[src/rtl/mem_bus_pkg.sv]
// rtl/mem_bus_pkg.sv - shared types, field widths and unpack helpers for mem_bus_fabric
package mem_bus_pkg;

   localparam int MAX_REGIONS = 8;
   localparam int SIZE_W      = 5;
   localparam int WAIT_W      = 4;

   // status register bit positions
   localparam int ST_ERR       = 0;
   localparam int ST_ERR_WRITE = 1;
   localparam int ST_OVERRUN   = 2;

   typedef enum logic [1:0] {
      S_IDLE   = 2'd0,
      S_WAIT   = 2'd1,
      S_ACCESS = 2'd2,
      S_RESP   = 2'd3
   } state_t;

   function automatic logic [SIZE_W-1:0] unpack_size(
      input logic [MAX_REGIONS*SIZE_W-1:0] sizes,
      input int                            idx
   );
      return sizes[idx*SIZE_W +: SIZE_W];
   endfunction

   function automatic logic [WAIT_W-1:0] unpack_wait(
      input logic [MAX_REGIONS*WAIT_W-1:0] waits,
      input int                            idx
   );
      return waits[idx*WAIT_W +: WAIT_W];
   endfunction

endpackage

[src/rtl/mem_bus_fabric_if.sv]
// rtl/mem_bus_fabric_if.sv - CPU data-port bus between the CPU and the fabric
interface mem_bus_fabric_if #(
   parameter int ADDR_W = 16,
   parameter int DATA_W = 8
);
   logic [ADDR_W-1:0] address;
   logic [DATA_W-1:0] din;
   logic              w_en;
   logic              r_en;
   logic [DATA_W-1:0] dout;
   logic              ready;

   modport master (output address, din, w_en, r_en, input dout, ready);
   modport slave  (input address, din, w_en, r_en, output dout, ready);
endinterface

[src/rtl/bus_region_decode.sv]
// rtl/bus_region_decode.sv - combinational address decode: region hit, error-block hit, miss, wait count
module bus_region_decode
   import mem_bus_pkg::*;
#(
   parameter int                            ADDR_W           = 16,
   parameter int                            NUM_REGIONS      = 3,
   parameter logic [NUM_REGIONS*ADDR_W-1:0] REGION_BASE      = {16'h2000, 16'h1000, 16'h0000},
   parameter logic [NUM_REGIONS*SIZE_W-1:0] REGION_SIZE_LOG2 = {5'd12, 5'd8, 5'd11},
   parameter logic [NUM_REGIONS*WAIT_W-1:0] REGION_WAIT      = {4'd2, 4'd0, 4'd0},
   parameter logic [ADDR_W-1:0]             ERR_ADDR         = 16'h10FC
) (
   input  logic [ADDR_W-1:0]      address,
   output logic [NUM_REGIONS-1:0] region_hit,
   output logic                   err_hit,
   output logic                   miss,
   output logic [WAIT_W-1:0]      sel_wait,
   output logic [1:0]             err_offset
);

   localparam logic [MAX_REGIONS*SIZE_W-1:0] SIZES = (MAX_REGIONS*SIZE_W)'(REGION_SIZE_LOG2);
   localparam logic [MAX_REGIONS*WAIT_W-1:0] WAITS = (MAX_REGIONS*WAIT_W)'(REGION_WAIT);

   logic [ADDR_W-1:0] err_diff;
   logic              found;
   logic [SIZE_W-1:0] sz;
   logic [ADDR_W-1:0] base;

   // error block claims its three bytes ahead of every region; otherwise lowest matching index wins
   always_comb begin
      err_diff   = address - ERR_ADDR;
      err_hit    = (err_diff < ADDR_W'(3));
      err_offset = err_diff[1:0];
      region_hit = '0;
      sel_wait   = '0;
      found      = 1'b0;
      sz         = '0;
      base       = '0;
      for (int i = 0; i < NUM_REGIONS; i++) begin
         sz   = unpack_size(SIZES, i);
         base = REGION_BASE[i*ADDR_W +: ADDR_W];
         if (!found && ((address >> sz) == (base >> sz))) begin
            region_hit[i] = 1'b1;
            sel_wait      = unpack_wait(WAITS, i);
            found         = 1'b1;
         end
      end
      if (err_hit) begin
         region_hit = '0;
         sel_wait   = '0;
      end
      miss = !err_hit && !found;
   end

endmodule

[src/rtl/mem_bus_fabric.sv]
// rtl/mem_bus_fabric.sv - region decoder with wait states, registered read path and bus-error capture
module mem_bus_fabric
   import mem_bus_pkg::*;
#(
   parameter int                            ADDR_W           = 16,
   parameter int                            DATA_W           = 8,
   parameter int                            NUM_REGIONS      = 3,
   parameter logic [NUM_REGIONS*ADDR_W-1:0] REGION_BASE      = {16'h2000, 16'h1000, 16'h0000},
   parameter logic [NUM_REGIONS*SIZE_W-1:0] REGION_SIZE_LOG2 = {5'd12, 5'd8, 5'd11},
   parameter logic [NUM_REGIONS*WAIT_W-1:0] REGION_WAIT      = {4'd2, 4'd0, 4'd0},
   parameter logic [ADDR_W-1:0]             ERR_ADDR         = 16'h10FC
) (
   input  logic                          clk,
   input  logic                          rst,
   mem_bus_fabric_if.slave               cpu,
   output logic [NUM_REGIONS-1:0]        region_w_en,
   output logic [NUM_REGIONS-1:0]        region_r_en,
   output logic [ADDR_W-1:0]             region_addr,
   output logic [DATA_W-1:0]             region_din,
   input  logic [NUM_REGIONS*DATA_W-1:0] region_dout,
   output logic                          bus_err_irq
);

   state_t                 state;
   logic [WAIT_W-1:0]      wait_cnt;
   logic [NUM_REGIONS-1:0] sel_hit;
   logic                   sel_wr;
   logic                   ready_q;
   logic [DATA_W-1:0]      dout_q;

   logic [NUM_REGIONS-1:0] region_hit;
   logic                   err_hit;
   logic                   miss;
   logic [WAIT_W-1:0]      sel_wait;
   logic [1:0]             err_offset;

   logic [2:0]             status;
   logic [2:0]             status_n;
   logic [ADDR_W-1:0]      fault_addr;
   logic [ADDR_W-1:0]      fault_n;
   logic [15:0]            fault16;
   logic                   req;
   logic                   both;
   logic                   new_err;
   logic                   local_acc;
   logic                   clr;
   logic [DATA_W-1:0]      local_rd;
   logic [DATA_W-1:0]      rd_sel;

   bus_region_decode #(
      .ADDR_W           (ADDR_W),
      .NUM_REGIONS      (NUM_REGIONS),
      .REGION_BASE      (REGION_BASE),
      .REGION_SIZE_LOG2 (REGION_SIZE_LOG2),
      .REGION_WAIT      (REGION_WAIT),
      .ERR_ADDR         (ERR_ADDR)
   ) u_decode (
      .address    (cpu.address),
      .region_hit (region_hit),
      .err_hit    (err_hit),
      .miss       (miss),
      .sel_wait   (sel_wait),
      .err_offset (err_offset)
   );

   assign cpu.ready   = ready_q;
   assign cpu.dout    = dout_q;
   assign bus_err_irq = status[ST_ERR];

   // request classification and next error-register state; a clear lands before a same-cycle capture
   always_comb begin
      req       = (state == S_IDLE) && (cpu.w_en || cpu.r_en);
      both      = cpu.w_en && cpu.r_en;
      new_err   = req && (miss || both);
      local_acc = req && err_hit && !both;
      clr       = local_acc && cpu.w_en && (err_offset == 2'd0) && cpu.din[0];
      status_n  = clr ? 3'b000 : status;
      fault_n   = fault_addr;
      if (new_err) begin
         if (!status_n[ST_ERR]) begin
            status_n[ST_ERR]       = 1'b1;
            status_n[ST_ERR_WRITE] = cpu.w_en && !cpu.r_en;
            fault_n                = cpu.address;
         end else begin
            status_n[ST_OVERRUN] = 1'b1;
         end
      end
   end

   // read data sources: local error-block registers and the selected target slice
   always_comb begin
      fault16 = 16'(fault_addr);
      case (err_offset)
         2'd0:    local_rd = DATA_W'(status);
         2'd1:    local_rd = DATA_W'(fault16[7:0]);
         2'd2:    local_rd = DATA_W'(fault16[15:8]);
         default: local_rd = '0;
      endcase
      rd_sel = '0;
      for (int i = 0; i < NUM_REGIONS; i++) begin
         if (sel_hit[i]) begin
            rd_sel = rd_sel | region_dout[i*DATA_W +: DATA_W];
         end
      end
   end

   // error status and fault address registers
   always_ff @(posedge clk) begin
      if (rst) begin
         status     <= '0;
         fault_addr <= '0;
      end else begin
         status     <= status_n;
         fault_addr <= fault_n;
      end
   end

   // transaction FSM with registered strobes, ready and read data
   always_ff @(posedge clk) begin
      if (rst) begin
         state       <= S_IDLE;
         wait_cnt    <= '0;
         sel_hit     <= '0;
         sel_wr      <= 1'b0;
         ready_q     <= 1'b0;
         dout_q      <= '0;
         region_w_en <= '0;
         region_r_en <= '0;
         region_addr <= '0;
         region_din  <= '0;
      end else begin
         region_w_en <= '0;
         region_r_en <= '0;
         ready_q     <= 1'b0;
         case (state)
            S_IDLE: begin
               if (req) begin
                  region_addr <= cpu.address;
                  region_din  <= cpu.din;
                  sel_wr      <= cpu.w_en;
                  sel_hit     <= region_hit;
                  if (new_err) begin
                     state   <= S_RESP;
                     ready_q <= 1'b1;
                     dout_q  <= '0;
                  end else if (local_acc) begin
                     state   <= S_RESP;
                     ready_q <= 1'b1;
                     dout_q  <= cpu.w_en ? '0 : local_rd;
                  end else if (sel_wait == '0) begin
                     state       <= S_ACCESS;
                     region_w_en <= region_hit & {NUM_REGIONS{cpu.w_en}};
                     region_r_en <= region_hit & {NUM_REGIONS{cpu.r_en}};
                  end else begin
                     state    <= S_WAIT;
                     wait_cnt <= sel_wait;
                  end
               end
            end
            S_WAIT: begin
               wait_cnt <= wait_cnt - WAIT_W'(1);
               if (wait_cnt == WAIT_W'(1)) begin
                  state       <= S_ACCESS;
                  region_w_en <= sel_hit & {NUM_REGIONS{sel_wr}};
                  region_r_en <= sel_hit & {NUM_REGIONS{!sel_wr}};
               end
            end
            S_ACCESS: begin
               state   <= S_RESP;
               ready_q <= 1'b1;
               dout_q  <= sel_wr ? '0 : rd_sel;
            end
            S_RESP: begin
               state <= S_IDLE;
            end
            default: begin
               state <= S_IDLE;
            end
         endcase
      end
   end

endmodule

[src/flat_wrapper.sv]
// flat-port wrapper written by rule: the top's interface ports become plain ports
module mem_bus_fabric_flat import mem_bus_pkg::*;
#(
   parameter int                            ADDR_W           = 16,
   parameter int                            DATA_W           = 8,
   parameter int                            NUM_REGIONS      = 3,
   parameter logic [NUM_REGIONS*ADDR_W-1:0] REGION_BASE      = {16'h2000, 16'h1000, 16'h0000},
   parameter logic [NUM_REGIONS*SIZE_W-1:0] REGION_SIZE_LOG2 = {5'd12, 5'd8, 5'd11},
   parameter logic [NUM_REGIONS*WAIT_W-1:0] REGION_WAIT      = {4'd2, 4'd0, 4'd0},
   parameter logic [ADDR_W-1:0]             ERR_ADDR         = 16'h10FC
)
  (clk, rst, region_w_en, region_r_en, region_addr, region_din, region_dout, bus_err_irq, cpu_address, cpu_din, cpu_w_en, cpu_r_en, cpu_dout, cpu_ready);
  mem_bus_fabric_if #(.ADDR_W(ADDR_W), .DATA_W(DATA_W)) cpu_i ();
  input  logic clk;
  input  logic rst;
  output logic [NUM_REGIONS-1:0] region_w_en;
  output logic [NUM_REGIONS-1:0] region_r_en;
  output logic [ADDR_W-1:0] region_addr;
  output logic [DATA_W-1:0] region_din;
  input  logic [NUM_REGIONS*DATA_W-1:0] region_dout;
  output logic bus_err_irq;
  input wire logic [$bits(cpu_i.address)-1:0] cpu_address;
  input wire logic [$bits(cpu_i.din)-1:0] cpu_din;
  input wire logic [$bits(cpu_i.w_en)-1:0] cpu_w_en;
  input wire logic [$bits(cpu_i.r_en)-1:0] cpu_r_en;
  output wire logic [$bits(cpu_i.dout)-1:0] cpu_dout;
  output wire logic [$bits(cpu_i.ready)-1:0] cpu_ready;
  assign cpu_i.address = cpu_address;
  assign cpu_i.din = cpu_din;
  assign cpu_i.w_en = cpu_w_en;
  assign cpu_i.r_en = cpu_r_en;
  assign cpu_dout = cpu_i.dout;
  assign cpu_ready = cpu_i.ready;
  mem_bus_fabric #(.ADDR_W(ADDR_W), .DATA_W(DATA_W), .NUM_REGIONS(NUM_REGIONS), .REGION_BASE(REGION_BASE), .REGION_SIZE_LOG2(REGION_SIZE_LOG2), .REGION_WAIT(REGION_WAIT), .ERR_ADDR(ERR_ADDR)) u_core (.clk(clk), .rst(rst), .cpu(cpu_i), .region_w_en(region_w_en), .region_r_en(region_r_en), .region_addr(region_addr), .region_din(region_din), .region_dout(region_dout), .bus_err_irq(bus_err_irq));
endmodule
[config.mk]
export PLATFORM = ihp-sg13g2
export DESIGN_NAME = mem_bus_fabric_flat
export DESIGN_NICKNAME = d
export VERILOG_FILES = /design/src/rtl/mem_bus_pkg.sv /design/src/rtl/mem_bus_fabric_if.sv /design/src/rtl/bus_region_decode.sv /design/src/rtl/mem_bus_fabric.sv /design/src/flat_wrapper.sv
export SDC_FILE = /design/constraint.sdc
export NUM_CORES = 1
export LEC_CHECK = 0
export BUFFER_PORTS_ARGS = -buffer_cell sg13g2_buf_2
export CORE_UTILIZATION = 25
export DETAILED_ROUTE_END_ITERATION = 16
export PLACE_DENSITY_LB_ADDON = 0.05
export SLEW_MARGIN = 25
export SYNTH_ARGS = -nofsm -noshare
export SYNTH_HDL_FRONTEND = slang
export SYNTH_SLANG_ARGS = --single-unit
[constraint.sdc]
create_clock -name clk -period 2.69 [get_ports clk]
set_clock_uncertainty 0.1 [all_clocks]
set_input_delay 0.538 -clock clk [delete_from_list [all_inputs] [get_ports clk]]
set_output_delay 0.538 -clock clk [all_outputs]
set_load 0.05 [all_outputs]
## Yosys cells after proc, flatten, opt, wreduce, memory -nomap -nowiden

Cells that the tools add are included.

| storage, ports and cells | value |
|---|---|
| flip-flop bits (word level) | 68 |
| input bits | 52 |
| output and inout bits | 40 |
| logic and storage cells | 117 |

| cells by class | value |
|---|---|
| $add $sub $neg | 2 |
| magnitude comparators | 1 |
| equal/unequal tests | 14 |
| muxes and demuxes | 49 |
| bitwise gates (word level) | 7 |
| reductions and logical operators | 32 |

Operator list:

| cell | number |
|---|---|
| 8-bit two-way mux | 8 |
| 3-bit two-way mux | 13 |
| 8-bit one-hot mux with 3 select lines | 1 |
| 4-bit two-way mux | 5 |
| 16-bit zero test | 1 |
| 16-bit by 2-bit less-than comparator with 1-bit output (second input constant) | 1 |
| 8-bit bitwise OR | 2 |
| 8-bit one-hot mux with 2 select lines | 1 |
| 16-bit by 13-bit subtractor with 16-bit output (second input constant) | 1 |
| 2-bit two-way mux | 7 |
| 3-bit AND | 4 |
| 1-bit logical AND | 12 |
| 3-bit one-hot mux with 2 select lines | 2 |
| 1-bit two-way mux | 9 |
| 8-bit by 5-bit equality test with 1-bit output (second input constant) | 1 |
| 2-bit one-hot mux with 4 select lines | 1 |
| 4-bit one-hot mux with 2 select lines | 1 |
| 1-bit zero test | 7 |
| 2-bit equality test (second input constant) | 3 |
| 2-bit != test (second input constant) | 3 |
| 2-bit AND reduction | 3 |
| 5-bit AND reduction | 1 |
| 2-bit by 1-bit equality test with 1-bit output (second input constant) | 2 |
| 4-bit by 1-bit equality test with 1-bit output (second input constant) | 1 |
| other kinds (11) | 15 |

## Depth between registers and ports, before layout

Gate-level depths: netlist of run 1.

| logic depth | value |
|---|---|
| word-level depth | 15 |
| depth in mapped cells | 8 |

## Modules after synthesis

Synthesis of run 1 repeated with hierarchy kept, for this count alone.

| unflattened totals | value |
|---|---|
| cell total of the unflattened synthesis | 446 |
| area total of the unflattened synthesis | 7,275.3 µm² |

Modules (own cells, without submodules):

| module | instances | cells an instance | area each (µm²) |
|---|---|---|---|
| mem_bus_fabric | 1 | 420 | 7,035.8 |
| bus_region_decode | 1 | 26 | 239.5 |

## Worst setup path after synthesis of run 1

OpenSTA, ideal clock, no wires.

| path | value |
|---|---|
| path kind | input to register |
| start point | input port cpu_address[11] |
| end point | register u_core.fault_addr[12], in the netlist u_core.fault16[12] |
| arrival | 1.607 ns |
| data required time | 2.468 ns |
| setup slack | 0.861 ns |
| cell stages on the path | 7 |
| path buffers | 2 |
| cells stage by stage | nor4_2 > nand3_1 > or3_1 > a221oi_1 > buf_4 > buf_16 > mux2_1 |

| on the way | value |
|---|---|
| cells in the longest elaborated chain, start to end | 13 |
| elaborated cells on any way between the ends | 24 |
| those cells by class | 1 x add/sub; 1 x order compare; 1 x eq/ne; 4 x mux; 1 x bitwise; 16 x reduce/logical |

RTL lines:

| item | RTL line | text |
|---|---|---|
| from (decl) | flat_wrapper.sv:22 | `input wire logic [$bits(cpu_i.address)-1:0] cpu_address;` |
| branches (longest 12 deep; another with 16-bit by 13-bit subtractor with 16-bit output) | -- |  |
| 2-bit AND reduction (no line) (*) | -- |  |
| to (signal assigned) | mem_bus_fabric.sv:114 | `fault_addr <= fault_n;` |
| to (decl) | mem_bus_fabric.sv:39 | `logic [ADDR_W-1:0] fault_addr;` |

Every way passes the cells marked *.
A chain may end at the register's enable or synchronous reset.

## Worst setup path in the final report of run 1

| path | value |
|---|---|
| start point | input port cpu_address[6] |
| end point | register u_core.fault_addr[2], in the netlist u_core.fault16[2] |

| on the way | value |
|---|---|
| cells in the longest elaborated chain, start to end | 10 |
| elaborated cells on any way between the ends | 14 |
| those cells by class | 1 x add/sub; 1 x order compare; 1 x mux; 1 x bitwise; 10 x reduce/logical |

RTL lines:

| item | RTL line | text |
|---|---|---|
| 16-bit by 13-bit subtractor with 16-bit output (*) | bus_region_decode.sv:30 | `err_diff = address - ERR_ADDR;` |
| 16-bit by 2-bit less-than comparator with 1-bit output (*) | bus_region_decode.sv:31 | `err_hit = (err_diff < ADDR_W'(3));` |
| 1-bit logical AND (2 in a row) | mem_bus_fabric.sv:75 | `local_acc = req && err_hit && !both;` |
| 1-bit logical AND (3 in a row) | mem_bus_fabric.sv:76 | `clr = local_acc && cpu.w_en && (err_offset == 2'd0) && cpu.din[0];` |
| 3-bit two-way mux | mem_bus_fabric.sv:77 | `status_n = clr ? 3'b000 : status;` |
| 1-bit inverter (no line) | -- |  |
| 2-bit AND reduction (no line) (*) | -- |  |

Every way passes the cells marked *; elsewhere a longest branch is shown, timed or not.

==> flow_summary_export.csv, run 1 <==
group,metric,value,unit
timing,slew_headroom,85.0,%
yosys,post-synth-top-count-cell,"nand2_1",
critical_path,slowest_delay,0.27,ns
grt,grt_pass1_wl,25000,um
grt,overflow,0,
yosys,yosysSeqAreaShare,51.3,%
clock_network,cts_buffers,17,
hold_path,hold_class,"register to register",
die,taps,0,
yosys,yosysTopAreaCellShare,51.3,%
hold_path,hp-start,"u_core.region_din[0]",
placed_design,dp_hpwl,13300,um
clock_network,clk_pin_slew,0.03,ns
yosys,yosys.area.top_type,"dfrbpq_1",
clock_network,clk_path_buf_depth,2,
critical_path,crit_path_frequent_cell,"buf_1",
clock_network,cts_tree,"built",
critical_path,worstSetupStartpoint,"cpu_address[6]",
yosys,syn-cell-area,6490,um^2
layout,fin_cells,594,
detailed_routing,wl_metal3,7200,um
timing,slew_violations,0,
clock_network,cts_resized,0,
layout,fillers,1755,
power,combPwrFrac,15.9,%
power,p_int,2.62,mW
outcome,failed_checks,"fanout limit",
timing,finalCritPeriodShare,76.7,%
timing,hold_violations,0,
layout,n_antenna_cell,0,
die,initial_core_util,25.4,%
detailed_routing,drtPass1Iterations,4,
yosys,synth_cells,399,
detailed_routing,dr_total_vias,3163,
timing,drv_fanout,1,
layout,multi_input_area,2840,um^2
yosys,synth_area_leaders,"dfrbpq_1 51%, nand2_1 8.7%, a21oi_1 5.3%, nor2b_1 5.2%, a22oi_1 4.7%",
grt,grt_antenna_before_repair,0,
critical_path,critPathMaxFanout,8,
clock_network,cts_root_buf,"buf_8",
yosys,synth_ff_type,"dfrbpq_1",
placed_design,placed_cells_incl_taps,565,
yosys,ys_types,31,
timing,period_needed,2.06,ns
grt,track_usage,6.02,%
critical_path,cpMaxStageDelayCell,"nand4_1",
die,die_area,38500,um^2
die,die_h,196,um
clock_network,hold_buffers,0,
power,p_seq_share,46.4,%
yosys,ys_warn_count,1,
flow_run,maxCapViolations,0,
layout,drive_gt1_share,19.7,%
power,ir_drop,0.0121,V
layout,final_nets,636,
power,powerDensity,395,nW/um^2
timing,setup_viol_count_final,0,
yosys,ys_seq_elements,68,
layout,areaGrowthSynthToFinish,32.5,%
grt,grt_max_degree,17,
power,p_clk_share,37.7,%
placed_design,globalplace.congestion,0.540,
detailed_routing,ant_nets,0,
timing,fmax,0.485,GHz
critical_path,crit_type,"input port to register",
detailed_routing,wl_metal2,9180,um
timing,hold_slack,0.195,ns
timing,fin_setup_tns,0,ns
yosys,synthTopCellsByCount,"78 x nand2_1, 68 x dfrbpq_1, 38 x a21oi_1",
clock_network,cts.sinks,68,
layout,area.sequential,3330,um^2
critical_path,end_kind,"register",
detailed_routing,dr_wl_metal4,78,um
yosys,avgSynthCellArea,16.3,um^2
grt,grt_util_metal4,0,%
die,rows,42,
critical_path,crit_arrival,2.14,ns
detailed_routing,routed_wl,16500,um
timing,rsz0062_at_grt,"false",
power,swShare,22.8,%
grt,top_usage_layer,"Metal2",
critical_path,required,2.77,ns
timing,worst_slew_pin_slew,0.375,ns
detailed_routing,via_per_inst,5.32,
clock_network,clk_latency,0.30,ns
placed_design,place.port_buffers,91,
die,fp.dieW,196,um
grt,use_metal3,9.42,%
critical_path,crit_path_cell_trace,"buf_2 -> and4_1 -> nand4_1 -> or3_1 -> a221oi_1 -> buf_1 -> buf_1 -> mux2_2",
die,core_area,25500,um^2
clock_network,h-tree-depth,4,
critical_path,r2r-start,"u_core.state[0]",
detailed_routing,wl_per_cell,27.7,um
outcome,status,"finished, violations left",
detailed_routing,drc,0,
detailed_routing,drt_iter0_drc,161,
grt,first_global_vias,3410,
critical_path,worst_setup_path_start_kind,"input port",
power,p_leak,1090,nW
grt,grt_use_metal2,15.3,%
power,p_sw,772,uW
die,io-pin-count,92,
clock_network,cts_setup_buffers,0,
==> critical path, delay by kind of cell <==
family | cells | cell delay, ns
AND/OR/NAND/NOR | 3 | 0.70
buffers and inverters | 3 | 0.55
multiplexers | 1 | 0.22
AO/OA/AOI/OAI | 1 | 0.14
==> area by class of cell <==
type,instances,share of cell area (%)
flip-flops and latches,68,38.7
multi-input cells,296,33.1
repair buffers,125,12.5
clock buffers,17,8.71
tie cells,68,5.74
clock inverters,12,0.759
inverters,8,0.506
==> through the flow <==
step                      utilization (%)  setup slack, ns  cell area [um^2]  total power, mW
final                                33.7            0.627              8600             3.40
after global routing                 33.7            0.481              8600             3.55
after CTS                            33.7            0.633              8600             3.44
after detailed placement             30.5            0.320              7790             2.14
after global placement               30.5            0.389              7790             2.13
after floorplan                         -            0.861              6980             1.96
==> per-layer routing <==
metal	share of wire [%]	vias up
Metal2	56	1396
Metal3	44	18
Metal1	-	1749
Metal4	0.47	0
Metal5	0	-
==> sequential cells by signal, indices dropped and copies added (netlist names), 2 cells and up <==
signal / flops
u_core.fault16: 16
u_core.region_addr: 16
u_core.cpu.dout: 8
u_core.region_din: 8
u_core.wait_cnt: 4
u_core.region_r_en: 3
u_core.region_w_en: 3
u_core.sel_hit: 3
u_core.status: 3
u_core.state: 2
==> final timing paths <==
| path | to | slack [ns] | cells past startpoint |
|---|---|---|---|
| setup / recovery | u_core.fault16[2] | 0.63 | 8 |
| setup reg to reg | u_core.fault16[2] | 0.78 | 7 |
| hold reg to reg | u_core.region_din[0] | 0.19 | 2 |
| hold / removal | u_core.region_din[0] | 0.19 | 2 |
==> power groups by stage <==
| stage | Sequential [mW] | Combinational [mW] | Clock (mW) |
|---|---|---|---|
| floorplan | 1.68 | 0.278 | 0 |
| detailed placement | 1.59 | 0.547 | 0 |
| finish | 1.58 | 0.540 | 1.28 |
| CTS | 1.58 | 0.548 | 1.31 |
| global placement | 1.59 | 0.544 | 0 |
| global route | 1.59 | 0.593 | 1.37 |
==> cells in the final DEF, fill, tap and decap left out, drive strengths merged <==
cell and instances:
nor2 33, nand3 5, inv 20, a21oi 38
a21o 2, nor3 11, nand3b 1, and3 1
xnor2 1, or2 2, nor4 4, tiehi 68
and4 1, buf 142, and2 6, or3 3
a22oi 28, o21ai 7, dfrbpq 68, nand2b 5
mux2 20, nand2 78, nor2b 37, nand4 3
a221oi 10
==> logic make-up after synthesis <==
family,synth area share [%]
buf+inv,4.75
xor+xnor,0.224
simple gates,24.2
mux,5.79
other cells,0.112
flops,51.3
compound gates,13.6
(Power assumes the default switching activity.)
==> run 2, diff against run 1 <==
Clock period 2.69 ns to 2.1 ns, I/O delays scaled along.
==> run 2 against run 1 <==
The flow still finishes with violations (fanout limit). Routed wire length is 0.13% lower. Global-route usage is 0.12 points lower. Flip-flop and latch count stayed put. Largest cell class unchanged. Critical endpoint is now u_core.fault16[5].
==> flow_summary_export.csv, run 2 (synthesized netlist as in run 1, its figures left out) <==
group,metric,value,unit
critical_path,crit_path_cell_trace,"nor2_1 -> nand4_1 -> or3_1 -> a221oi_1 -> buf_8 -> buf_8 -> mux2_2",
layout,final_nets,643,
layout,drive_gt1_share,20.0,%
power,powerDensity,502,nW/um^2
timing,slew_violations,0,
clock_network,cts.sinks,68,
flow_run,maxCapViolations,0,
critical_path,critPathMaxFanout,7,
layout,final_common_cell,"buf_2",
layout,final_cell_mix,"93 x buf_2, 78 x nand2_1, 68 x dfrbpq_1, 68 x tiehi, 38 x a21oi_1",
clock_network,clk_latency,0.29,ns
power,ir_drop,0.00747,V
placed_design,dp_hpwl,13300,um
grt,grt_max_degree,17,
grt,grt_antenna_before_repair,0,
critical_path,slowest_delay,0.27,ns
clock_network,cts_tree,"built",
die,die_area,38500,um^2
critical_path,worst_setup_path_start_kind,"register",
timing,setup_viol_count_final,0,
timing,slew_headroom,84.6,%
clock_network,cts_setup_buffers,0,
layout,fillers,1734,
die,core_area,25500,um^2
die,io-pin-count,92,
timing,drv_fanout,1,
detailed_routing,drc,0,
clock_network,clk_pin_slew,0.03,ns
clock_network,cts_buffers,17,
critical_path,end_kind,"register",
timing,hold_violations,0,
critical_path,crit_arrival,1.83,ns
placed_design,place.port_buffers,91,
clock_network,h-tree-depth,4,
timing,finalCritPeriodShare,83.7,%
clock_network,cts_resized,0,
critical_path,cpMaxStageDelayCell,"nor2_1",
outcome,failed_checks,"fanout limit",
grt,overflow,0,
layout,n_antenna_cell,0,
die,initial_core_util,25.4,%
detailed_routing,via_per_inst,5.37,
clock_network,hold_buffers,0,
timing,period_needed,1.76,ns
critical_path,required,2.18,ns
placed_design,globalplace.congestion,0.524,
timing,worst_slew_pin_slew,0.387,ns
grt,first_global_vias,3483,
outcome,status,"finished, violations left",
detailed_routing,routed_wl,16400,um
hold_path,hold_class,"register to register",
die,taps,0,
detailed_routing,drtPass1Iterations,4,
detailed_routing,ant_nets,0,
critical_path,crit_path_frequent_cell,"buf_8",
detailed_routing,dr_total_vias,3228,
timing,fin_setup_tns,0,ns
power,p_leak,1090,nW
die,die_h,196,um
detailed_routing,wl_per_cell,27.3,um
layout,areaGrowthSynthToFinish,33.8,%
critical_path,crit_type,"register to register",
timing,rsz0062_at_grt,"false",
clock_network,cts_root_buf,"buf_8",
detailed_routing,drt_iter0_drc,159,
grt,track_usage,5.90,%
layout,post-route-util,34.0,%
clock_network,clk_path_buf_depth,2,
grt,grt_pass1_wl,24900,um
die,rows,42,
timing,fmax,0.569,GHz
die,fp.dieW,196,um
-- run 2: cell types whose count changed in the layout (fill, tap and decap cells not counted) --
cell,before,now
buf_1,33,37
buf_8,1,3
buf_2,92,93
-- run 2: worst max-delay path, delay by kind of cell (launching register included) --
kind	cells	cell delay (ns)
multiplexers	1	0.17
buffers and inverters	2	0.24
flip-flops	1	0.23
AND/OR/NAND/NOR	3	0.66
AO/OA/AOI/OAI	1	0.23
-- run 2: through the flow --
step           hold slack (ns)  area, um^2  setup slack [ns]  total power, mW  std cells
6_report                 0.190        8690             0.342             4.36        601
5_1_grt                  0.174        8690             0.222             4.54        601
4_1_cts                  0.178        8690             0.368             4.42        601
3_5_place_dp             0.183        7870             0.164             2.75        572
3_3_place_gp             0.181        7870             0.195             2.75        572
2_1_floorplan            0.165        6980             0.389             2.51        466
-- run 2: path summary, 6_finish.rpt --
kind	end	startpoint	cells after the start	slack (ns)
worst max-delay path	u_core.fault16[5]	u_core.state[1]	7	0.34
worst max register to register	u_core.fault16[5]	u_core.state[1]	7	0.34
worst min register to register	u_core.status[2]	u_core.status[2]	2	0.19
worst min-delay path	u_core.status[2]	u_core.status[2]	2	0.19
-- run 2: power by group --
group | internal [mW] | switching [mW]
Combinational | 0.265 | 0.446
Clock | 1.16 | 0.477
Sequential | 1.96 | 0.0621
Total | 3.38 | 0.985
-- run 2: metal layers --
layer / wire (um) / vias up / global-route usage (%)
Metal1: - / 1762 / -
Metal2: 8960 / 1439 / 14.4
Metal3: 7320 / 27 / 9.71
Metal4: 160 / 0 / 0
Metal5: 0 / - / 0
-- run 2: layout make-up --
type                    instances  area [um^2]  share of cell area [%]
clock buffers                  17          749                    8.63
clock inverters                12         65.3                   0.752
inverters                       8         43.5                   0.501
multi-input cells             296         2840                    32.7
flip-flops and latches         68         3330                    38.4
tie cells                      68          494                    5.68
repair buffers                132         1160                    13.3
==> run 3, diff against run 2 <==
Clock period 2.1 ns to 1.8 ns, I/O delays scaled along.
==> run 3 against run 2 <==
The run still ends with fanout limit unresolved. Maximum frequency grew 11%. Sequential power grew 16%. Count of clock-buffer cells in the layout is the same. Sequential share of layout area shrank 0.65 points. Hold slack lost 0.065 ns. Die area is the same. Critical endpoint is now u_core.cpu.dout[7]. Largest power group unchanged. Highest routed layer unchanged.
==> flow_summary_export.csv, run 3 (synthesized netlist as in run 1, its figures left out) <==
group,metric,value,unit
outcome,status,"finished, violations left",
outcome,failed_checks,"fanout limit",
placed_design,place.port_buffers,91,
critical_path,crit_type,"register to register",
critical_path,r2r-start,"u_core.state[0]",
grt,grt_pass1_wl,24300,um
layout,areaGrowthSynthToFinish,36.1,%
power,p_leak,1080,nW
layout,final_cell_mix,"99 x buf_2, 78 x nand2_1, 68 x dfrbpq_1, 68 x tiehi, 48 x buf_1",
power,powerDensity,579,nW/um^2
timing,period_needed,1.58,ns
clock_network,clk_path_buf_depth,2,
die,core_area,25500,um^2
die,fp.dieW,196,um
detailed_routing,drt_iter0_drc,163,
layout,final_common_cell,"buf_2",
critical_path,critPathMaxFanout,8,
grt,track_usage,5.79,%
timing,fmax,0.632,GHz
critical_path,worst_setup_path_start_kind,"register",
critical_path,r2r_end,"u_core.cpu.dout[7]",
detailed_routing,drc,0,
critical_path,r2r_cells,6,
critical_path,crit_arrival,1.66,ns
flow_run,maxCapViolations,0,
detailed_routing,wl_per_cell,26.1,um
die,taps,0,
critical_path,cpLargestDelayFamily,"simple AND/OR/NAND/NOR gates",
hold_path,hold_end,"u_core.region_din[6]",
critical_path,reg2reg_slack,0.22,ns
clock_network,cts_root_buf,"buf_8",
hold_path,hold_class,"input port to register",
placed_design,placed_cells_incl_taps,589,
layout,drive_gt1_share,20.5,%
detailed_routing,ant_nets,0,
timing,setup_viol_count_final,0,
grt,overflow,0,
clock_network,h-tree-depth,4,
layout,area.sequential,3330,um^2
layout,fillers,1730,
critical_path,end_kind,"register",
hold_path,hold_depth,3,
detailed_routing,via_per_inst,5.23,
grt,grt_antenna_before_repair,0,
timing,slew_headroom,83.2,%
layout,final_nets,661,
clock_network,cts_tree,"built",
power,ir_drop,0.0147,V
placed_design,globalplace.congestion,0.523,
timing,drv_fanout,1,
layout,fin_cells,619,
die,initial_core_util,25.4,%
critical_path,crit_path_cell_trace,"nor2_1 -> buf_1 -> nor2b_1 -> nand3_1 -> a22oi_1 -> a221oi_1",
grt,grt_max_degree,17,
clock_network,clk_latency,0.31,ns
layout,n_antenna_cell,0,
die,rows,42,
critical_path,critPathBufInv,1,
critical_path,cpMaxStageDelayCell,"nand3_1",
grt,first_global_vias,3530,
clock_network,cts.sinks,68,
detailed_routing,routed_wl,16200,um
die,die_h,196,um
timing,hold_violations,0,
placed_design,dp_hpwl,13200,um
timing,slew_violations,0,
hold_path,hp-start,"cpu_din[6]",
timing,worst_slew_pin_slew,0.420,ns
timing,fin_setup_tns,0,ns
timing,rsz0062_at_grt,"false",
critical_path,slowest_delay,0.37,ns
detailed_routing,dr_total_vias,3237,
clock_network,cts_buffers,17,
die,die_area,38500,um^2
clock_network,clk_pin_slew,0.03,ns
timing,fin_ws,0.218,ns
timing,finalCritPeriodShare,87.9,%
critical_path,required,1.88,ns
die,io-pin-count,92,
layout,post-route-util,34.6,%
detailed_routing,drtPass1Iterations,4,
layout,multi_input_area,2840,um^2
placed_design,preCtsSetupSlack,-0.178,ns
run 3: metal layers:
layer / up-vias / GRT usage (%) / wire [um]
Metal2: 1427 / 14.2 / 8820
Metal5: - / 0 / 0
Metal4: 0 / 0 / 63
Metal1: 1798 / - / -
Metal3: 12 / 9.44 / 7290
run 3: tightest hold or removal path: cells and delay by family:
family	cells	cell delay (ns)
buffers and inverters	1	0.06
AOI/OAI and AO/OA	1	0.04
and+or+nand+nor	1	0.03
run 3: per-stage QoR:
| step | hold slack [ns] | cell area (um^2) | power (mW) |
|---|---|---|---|
| floorplan | 0.165 | 6980 | 2.93 |
| global placement | 0.187 | 8010 | 3.23 |
| detailed placement | 0.191 | 8010 | 3.23 |
| CTS | 0.109 | 8830 | 5.17 |
| global route | 0.0728 | 8830 | 5.33 |
| finish | 0.126 | 8830 | 5.11 |
run 3: final cells by class:
cell class	instances	share of cell area (%)
Sequential cell	68	37.7
Timing Repair Buffer	150	14.8
Clock inverter	12	0.739
Clock buffer	17	8.48
Tie cell	68	5.59
Multi-Input combinational cell	296	32.2
Inverter	8	0.493
run 3: report_power, final:
group	internal (mW)	switching [mW]
registers	2.28	0.0696
logic	0.329	0.526
clock network	1.35	0.554
total	3.96	1.15
run 3: timing repair:
item | CTS | global route
gates resized for setup | 0 | 0
hold buffers | 0 | 0
setup buffers | 0 | 1
setup endpoints to repair | 0 | 17
run 3: worst max path at each step:
stage,depth (start not counted),from,end
after detailed placement,7,cpu_address[5],u_core.fault16[3]
after global routing,6,u_core.state[0],u_core.cpu.dout[1]
after floorplan,7,cpu_address[11],u_core.fault16[12]
after CTS,6,u_core.state[0],u_core.fault16[5]
after global placement,7,cpu_address[5],u_core.fault16[5]
final,6,u_core.state[0],u_core.cpu.dout[7]
